$ cat config.mk
export PLATFORM = ihp-sg13g2
export DESIGN_NAME = bus_dev_fifo_bank
export DESIGN_NICKNAME = d
export VERILOG_FILES = /design/src/rtl/bus_dev_fifo_bank.sv
export SDC_FILE = /design/constraint.sdc
export NUM_CORES = 2
export LEC_CHECK = 0
export BUFFER_PORTS_ARGS = -buffer_cell sg13g2_buf_2
export CORE_ASPECT_RATIO = 1.2
export CORE_UTILIZATION = 35
export CTS_CLUSTER_DIAMETER = 80
export DETAILED_ROUTE_END_ITERATION = 8
export HOLD_SLACK_MARGIN = 0.1
export PLACE_DENSITY = 0.53
export SYNTH_ARGS = -nofsm -noshare
export SYNTH_HDL_FRONTEND = slang
export SYNTH_SLANG_ARGS = --single-unit
$ cat constraint.sdc
create_clock -name clk -period 1.5 [get_ports clk]
set_input_delay 0.375 -clock clk [delete_from_list [all_inputs] [get_ports clk]]
set_output_delay 0.375 -clock clk [all_outputs]
set_load 0.01 [all_outputs]
$ cat src/rtl/bus_dev_fifo_bank.sv
// Bank of per-device TX/RX FIFO pairs acting as the devices around a bus arbiter,
// with sticky overflow/underflow/misroute flags and per-FIFO occupancy.

module bus_dev_fifo #(
  parameter int unsigned PCKG_SZ = 16,
  parameter int unsigned DEPTH   = 8,
  localparam int unsigned CW     = $clog2(DEPTH + 1)
) (
  input  logic               clk,
  input  logic               reset,
  input  logic               i_wr,
  input  logic [PCKG_SZ-1:0] i_wdata,
  input  logic               i_rd,
  output logic [PCKG_SZ-1:0] o_head_c,
  output logic [CW-1:0]      o_cnt,
  output logic               o_full_c,
  output logic               o_nempty_c,
  output logic               o_ovf_c,
  output logic               o_udf_c
);
  localparam int unsigned PW = $clog2(DEPTH);

  logic [PCKG_SZ-1:0] r_mem [DEPTH];
  logic [PW-1:0]      r_wr_ptr;
  logic [PW-1:0]      r_rd_ptr;
  logic [CW-1:0]      r_cnt;
  logic               w_empty;
  logic               w_full;
  logic               w_do_rd;
  logic               w_do_wr;

  assign w_empty = (r_cnt == '0);
  assign w_full  = (r_cnt == CW'(DEPTH));
  assign w_do_rd = i_rd && !w_empty;
  // A full FIFO still accepts a write when the head leaves in the same cycle
  assign w_do_wr = i_wr && (!w_full || w_do_rd);

  always_ff @(posedge clk) begin
    if (reset) begin
      r_wr_ptr <= '0;
      r_rd_ptr <= '0;
      r_cnt    <= '0;
    end else begin
      if (w_do_wr) r_wr_ptr <= r_wr_ptr + PW'(1);
      if (w_do_rd) r_rd_ptr <= r_rd_ptr + PW'(1);
      if (w_do_wr && !w_do_rd) r_cnt <= r_cnt + CW'(1);
      else if (!w_do_wr && w_do_rd) r_cnt <= r_cnt - CW'(1);
    end
  end

  always_ff @(posedge clk) begin
    if (w_do_wr) r_mem[r_wr_ptr] <= i_wdata;
  end

  assign o_head_c   = w_empty ? '0 : r_mem[r_rd_ptr];
  assign o_cnt      = r_cnt;
  assign o_full_c   = w_full;
  assign o_nempty_c = !w_empty;
  assign o_ovf_c    = i_wr && !w_do_wr;
  assign o_udf_c    = i_rd && w_empty;
endmodule

module bus_dev_fifo_bank #(
  parameter int unsigned     DRVRS     = 6,
  parameter int unsigned     PCKG_SZ   = 16,
  parameter int unsigned     DEPTH     = 8,
  parameter int unsigned     ID_W      = 8,
  parameter logic [ID_W-1:0] BROADCAST = ID_W'('hFF),
  localparam int unsigned    CW        = $clog2(DEPTH + 1)
) (
  input  logic                     clk,
  input  logic                     reset,
  input  logic [DRVRS-1:0]         tb_wr,
  input  logic [DRVRS*PCKG_SZ-1:0] tb_wdata,
  output logic [DRVRS-1:0]         tb_full,
  output logic [DRVRS-1:0]         pndng,
  output logic [DRVRS*PCKG_SZ-1:0] D_pop,
  input  logic [DRVRS-1:0]         pop,
  input  logic [DRVRS-1:0]         push,
  input  logic [DRVRS*PCKG_SZ-1:0] D_push,
  input  logic [DRVRS-1:0]         tb_rd,
  output logic [DRVRS-1:0]         tb_rvalid,
  output logic [DRVRS*PCKG_SZ-1:0] tb_rdata,
  output logic [DRVRS*CW-1:0]      tx_cnt,
  output logic [DRVRS*CW-1:0]      rx_cnt,
  input  logic                     err_clr,
  output logic [DRVRS-1:0]         tx_ovf,
  output logic [DRVRS-1:0]         tx_udf,
  output logic [DRVRS-1:0]         rx_ovf,
  output logic [DRVRS-1:0]         misroute
);
  logic [DRVRS-1:0] w_tx_ovf;
  logic [DRVRS-1:0] w_tx_udf;
  logic [DRVRS-1:0] w_rx_ovf;
  logic [DRVRS-1:0] w_misroute;
  logic [DRVRS-1:0] r_tx_ovf;
  logic [DRVRS-1:0] r_tx_udf;
  logic [DRVRS-1:0] r_rx_ovf;
  logic [DRVRS-1:0] r_misroute;

  for (genvar g = 0; g < DRVRS; g++) begin : g_dev
    logic [ID_W-1:0] w_dest;
    logic            w_rx_udf_unused;

    bus_dev_fifo #(.PCKG_SZ(PCKG_SZ), .DEPTH(DEPTH)) u_tx (
      .clk        (clk),
      .reset      (reset),
      .i_wr       (tb_wr[g]),
      .i_wdata    (tb_wdata[g*PCKG_SZ +: PCKG_SZ]),
      .i_rd       (pop[g]),
      .o_head_c   (D_pop[g*PCKG_SZ +: PCKG_SZ]),
      .o_cnt      (tx_cnt[g*CW +: CW]),
      .o_full_c   (tb_full[g]),
      .o_nempty_c (pndng[g]),
      .o_ovf_c    (w_tx_ovf[g]),
      .o_udf_c    (w_tx_udf[g])
    );

    // tb_rd on an empty RX FIFO is a silent no-op, so its underflow is dropped
    bus_dev_fifo #(.PCKG_SZ(PCKG_SZ), .DEPTH(DEPTH)) u_rx (
      .clk        (clk),
      .reset      (reset),
      .i_wr       (push[g]),
      .i_wdata    (D_push[g*PCKG_SZ +: PCKG_SZ]),
      .i_rd       (tb_rd[g]),
      .o_head_c   (tb_rdata[g*PCKG_SZ +: PCKG_SZ]),
      .o_cnt      (rx_cnt[g*CW +: CW]),
      .o_full_c   (),
      .o_nempty_c (tb_rvalid[g]),
      .o_ovf_c    (w_rx_ovf[g]),
      .o_udf_c    (w_rx_udf_unused)
    );

    assign w_dest        = D_push[g*PCKG_SZ + PCKG_SZ - 1 -: ID_W];
    assign w_misroute[g] = push[g] && (w_dest != ID_W'(g)) && (w_dest != BROADCAST);
  end

  // Sticky error flags; err_clr wins over a same-cycle event
  always_ff @(posedge clk) begin
    if (reset || err_clr) begin
      r_tx_ovf   <= '0;
      r_tx_udf   <= '0;
      r_rx_ovf   <= '0;
      r_misroute <= '0;
    end else begin
      r_tx_ovf   <= r_tx_ovf   | w_tx_ovf;
      r_tx_udf   <= r_tx_udf   | w_tx_udf;
      r_rx_ovf   <= r_rx_ovf   | w_rx_ovf;
      r_misroute <= r_misroute | w_misroute;
    end
  end

  assign tx_ovf   = r_tx_ovf;
  assign tx_udf   = r_tx_udf;
  assign rx_ovf   = r_rx_ovf;
  assign misroute = r_misroute;
endmodule

# Yosys cells after proc, flatten, opt, wreduce, memory -nomap -nowiden
# Memories as Yosys holds them, arrays and structs flattened. A register that Yosys moved wholly into a read port is not among the register bits.
# Cells that the tools add are included.
# word_totals
regBits	144
latch_bits	0
mem_bits_rw	1536
rom_bits	0
in_bits	219
elab_cells	375
mem_count	12
# op_classes
addsub	48
mul	0
n_div	0
n_lt_le_gt_ge	0
n_eq_ne	23
n_shift	0
muxes	84
n_bitwise	4
n_reduce_logical	164
# mem_list
memory	words	word_bits	rd	rd_clocked_by_memory_dff	wr	line	rtl
g_dev[0].u_rx.r_mem	8	16	1	1	1	23	logic [PCKG_SZ-1:0] r_mem [DEPTH];
g_dev[0].u_tx.r_mem	8	16	1	1	1	23	
g_dev[1].u_rx.r_mem	8	16	1	1	1	23	
g_dev[1].u_tx.r_mem	8	16	1	1	1	23	
g_dev[2].u_rx.r_mem	8	16	1	1	1	23	
g_dev[2].u_tx.r_mem	8	16	1	1	1	23	
6 more memories	n/a	n/a	n/a	n/a	n/a	n/a	
# op_table
op	n
2-to-1 mux 16 bit	12
2-to-1 mux 4 bit	24
logical AND 1 bit	78
adder 3 x 1 -> 3 bit, second input constant	24
2-to-1 mux 3 bit	24
adder 4 x 1 -> 4 bit, second input constant	12
== test 4 bit, second input constant	12
logical NOT 1 bit	48
logical NOT 4 bit	12
!= test 8 bit, second input constant	6
subtractor 4 x 1 -> 4 bit, second input constant	12
2-to-1 mux 1 bit	24
bitwise OR 6 bit	4
nonzero test 2 bit	12
!= test 8 x 2 -> 1 bit, second input constant	2
!= test 8 x 3 -> 1 bit, second input constant	2
logical OR 1 bit	13
!= test 8 x 1 -> 1 bit, second input constant	1
nonzero test 8 bit	1

# Logic depth before layout (Yosys ltp)
# depth
ltp_word	9
mapped_depth	10
mapped_depth_nobuf	6

# By module
# A second synthesis with hierarchy kept.
# hier_totals
cells_unflattened	5648
area_unflattened_um2	147687.2
# by_module_without_submodules
module	instances	cells_each	area_each_um2
bus_dev_fifo (g_dev[0].u_rx ...)	11	459	12108.7
bus_dev_fifo (g_dev[5].u_tx)	1	481	12477.6
bus_dev_fifo_bank	1	118	2013.9

# Worst setup path after synthesis
# Ideal clock, no wire load.
# synth_path
path_type	register to output
start	reg (tool-made name)
end	out D_pop[69]
arrival_ps	1050
slack_ps	75
path_stages_with_launch	5
n_path_buf	2
cell_sequence	dfrbpq_1 buf_2 buf_1 mux4_1 a21o_1
# synth_rtl
element	line	rtl
to (decl)	77	output logic [DRVRS*PCKG_SZ-1:0] D_pop,

# Worst setup path after layout
# layout_path
start	reg g_dev[0].u_tx.r_cnt[2]
end	reg r_tx_udf[0], in the netlist tx_udf[0]
# layout_via
elab_chain_len	3
# layout_lines
element	line	rtl
from (decl)	26	logic [CW-1:0] r_cnt;
from (signal assigned)	46	if (w_do_wr && !w_do_rd) r_cnt <= r_cnt + CW'(1);
from (signal assigned)	47	else if (!w_do_wr && w_do_rd) r_cnt <= r_cnt - CW'(1);
logical NOT 4 bit	32	assign w_empty = (r_cnt == '0);
logical AND 1 bit	60	assign o_udf_c = i_rd && w_empty;
bitwise OR 6 bit	147	r_tx_udf <= r_tx_udf | w_tx_udf;
to (signal assigned)	147	
to (decl)	97	logic [DRVRS-1:0] r_tx_udf;
# No other way between the ends.
# A chain may end at the register's enable or synchronous reset.

==> summary.md <==
| Metric | Value |
|---|---|
| Hold Path Cell Cnt | `2` |
| Ant. Diodes | `0` |
| Critical path depth | `24` |
| HPWL Detailed | `222000 µm` |
| H-tree depth | `5` |
| DR vias | `49.4k` |
| Synth cell count leaders | `1716 x dfrbpq_1, 1505 x mux2_1, 384 x mux4_1` |
| Final WL | `297000 µm` |
| Final Core Density | `44.1%` |
| IO buf count | `500` |
| Clk slew on worst S/H paths | `0.02 ns` |
| Area added between synthesis and finish | `25.0%` |
| Fraction of layout cells with a size suffix above 1 | `18.3%` |
| Area contributors post-synth | `dfrbpq_1 56%, mux2_1 18%, mux4_1 9.8%, buf_8 2.1%, buf_1 1.6%` |
| Max Freq | `0.503 GHz` |
| CP required | `1.81 ns` |
| CP max FO | `2` |
| Die W | `631 µm` |
| Post-synthesis sequential area ratio | `56.3%` |
| PnR worst setup slack | `-0.488 ns` |
| Routed len/inst | `34.4 µm` |
| Gr usage total | `7.85%` |
| Lkg Pwr | `16.3 µW` |
| Family with the most delay on the worst path | `buffers and inverters` |
| Ports | `501` |
| Worst-path cell chain | `nor4_2 -> buf_1 -> buf_1 -> buf_1 -> buf_1 -> buf_1 -> buf_1 -> buf_1 -> buf_1 -> buf_1 -> buf_1 -> buf_1 -> buf_1 -> buf_1 -> buf_1 -> buf_1 -> buf_1 -> buf_1 -> buf_1 -> buf_1 -> buf_1 -> buf_2 -> a21oi_2 -> nor2_2` |
| RD Place Congestion | `0.514` |
| Top-area cell type share of the netlist area | `56.3%` |
| Synth Flop Type | `dfrbpq_1` |
| Bufs and invs on worst path | `21` |
| Die Ht | `750 µm` |
| Largest net degree at the start of global routing | `9` |
| DR DRC count | `0` |
| Total power | `127000 µW` |
| Slowest CP cell | `dfrbpq_2` |
| Final-stage net count | `8833` |
| Design Area, Final | `187000 µm²` |
| CP Capture Type | `flip-flop` |
| Iter 0 DRT Violations | `1793` |
| Row Count | `188` |
| Failing checks | `negative setup slack` |
| Hold Crit Class | `reg2reg` |
| Setup violations, final | `209` |
| Core Region | `423000 µm²` |
| Die ar. | `474000 µm²` |
| Top-count cell post-synth | `dfrbpq_1` |
| VDD IR max | `12000 µV` |
| Final setup TNS | `-61.62 ns` |
| Worst Tran Pin Value | `0.362 ns` |
| Crit Path Class | `reg2reg` |
| Max_slew headroom | `85.6%` |
| Placed Instance Area | `166000 µm²` |
| Post-synthesis average cell area | `26.1 µm²` |
| Slowest stage delay, CP | `0.18 ns` |
| # Max-Cap Violations | `0` |
| CTS Sinks | `1716` |
| Unrepaired setup endpoints after global routing | `yes` |
| Via density | `5.72` |
| CTS Root Cell | `buf_16` |
| First-pass GRT wire length | `435000 µm` |
| Clock Latency Late Sink | `0.43 ns` |
| Inserted Clock Buffers | `262` |
| Wl on Metal2 | `158000 µm` |
| Post-route ant nets | `0` |
| Seq cells post-synth | `1716` |
| Tap cell count | `0` |
| Synth area leader | `dfrbpq_1` |
| CP arrival | `2.30 ns` |
| Final hold violations | `0` |
| Initial antenna violation count | `5` |
| Vias in the first global route | `54.7k` |
| Initial Utilization | `35.3%` |
| Status | `finished with violations` |
| Max-fanout violation count | `0` |
| Syn. warnings | `1` |
| Worst clock skew | `0.0121 ns` |
| R2R depth | `24` |
| First drt pass iteration count | `4` |
| Slew Limit Fails | `0` |
| Synthesized area | `149000 µm²` |
| GR Overflow Total | `0` |
| Synth cell types | `44` |
| Hold_ws | `0.281 ns` |
| Critical Path Start Type | `flip-flop` |
| CTS tree | `built` |
| CTS Buffer Depth | `4` |
| Metal3 routed WL | `137000 µm` |
| Top Metal Used | `Metal5` |
| Cells after Synth | `5720` |
| Time the worst path needs with I/O delays and setup | `1.99 ns` |
| PD cells | `681 nW/µm²` |
| CP dominant cell by count | `buf_1` |
| Metal4 wire len | `2480 µm` |
| Period utilization | `133%` |
[cells by family (layout without fill, tap and decap cells)]
logic type | after synthesis | count (layout) | share of synthesized area, %
compound gates | 447 | 447 | 3.08
xor+xnor | 51 | 51 | 0.496
buf+inv | 974 | 2176 | 7.47
flops | 1716 | 1716 | 56.3
mux | 1925 | 1925 | 28.6
other cells | 1 | 1716 | 0.00486
simple gates | 606 | 606 | 4.06
[worst min-delay path, stage by stage, from the launching register on]
cell and delay, ns:
dfrbpq_1 0.17, a21oi_1 0.04, nor2_1 0.03
[power by group]
part	internal (µW)	total (µW)	switching (µW)
Clock	26100	40200	14200
Sequential	71000	73400	2370
Combinational	8150	13400	5260
Total	105000	127000	21800
[sequential cells by signal, indices dropped and copies added, names as in the netlist, named ones only]
register / flops
g_dev.u_rx.o_cnt: 24
g_dev.u_rx.r_mem: 768
g_dev.u_rx.r_rd_ptr: 18
g_dev.u_rx.r_wr_ptr: 18
g_dev.u_tx.o_cnt: 24
g_dev.u_tx.r_mem: 768
g_dev.u_tx.r_rd_ptr: 18
g_dev.u_tx.r_wr_ptr: 18
misroute: 6
rx_ovf: 6
tx_ovf: 6
tx_udf: 6
[per-stage QoR]
stage,std cells,setup slack [ns]
floorplan,7435,0.0750
global placement,7992,-0.357
detailed placement,7993,-0.375
CTS,8542,-0.616
global route,8637,-0.774
finish,8637,-0.488
[worst paths after layout]
| path | end | start | slack, ns |
|---|---|---|---|
| max | tx_udf[0] | g_dev[0].u_tx.o_cnt[2] | -0.49 |
| min | rx_ovf[0] | rx_ovf[0] | 0.28 |
| max reg2reg | tx_udf[0] | g_dev[0].u_tx.o_cnt[2] | -0.49 |
| min reg2reg | rx_ovf[0] | rx_ovf[0] | 0.28 |
[final cells by class]
cell class,count,area [µm²]
Multi-Input combinational cell,3029,54300
Sequential cell,1716,84100
Clock inverter,17,120
Tie cell,1716,12500
Timing Repair Buffer,1666,22000
Fill cell,23867,237000
Clock buffer,270,12200
Inverter,223,1320
[cells in the final DEF (no fill, tap or decap), types with 30 or more instances in the layout]
cell type	netlist	layout
mux2_1	1505	1505
dfrbpq_2	0	30
buf_2	124	630
xor2_1	44	44
nor3_1	37	31
nand2_1	52	50
nor2b_1	61	41
buf_4	135	100
mux4_1	384	384
inv_2	4	44
a21oi_1	108	107
buf_1	332	431
mux2_2	36	36
buf_8	130	310
tiehi	1	1716
and2_1	42	32
a22oi_1	182	182
inv_1	217	187
dlygate4sd3_1	0	155
nor4_1	49	42
nor2_1	132	124
o21ai_1	108	108
buf_16	30	310
nand3_1	46	46
dfrbpq_1	1716	1686
[routing by layer]
metal	up-vias	GRT usage, %
Metal3	419	13.3
Metal4	14	0.0565
Metal2	22507	18.4
Metal1	26423	-
Metal5	-	0
[what timing repair did]
action,in CTS,in global routing
hold buffers,155,0
setup buffers,127,116
gates resized for setup,390,148
setup endpoints to repair,344,648
pin swaps,88,91
hold endpoints to repair,1170,0
No activity file was read; power rests on OpenSTA's default activity.
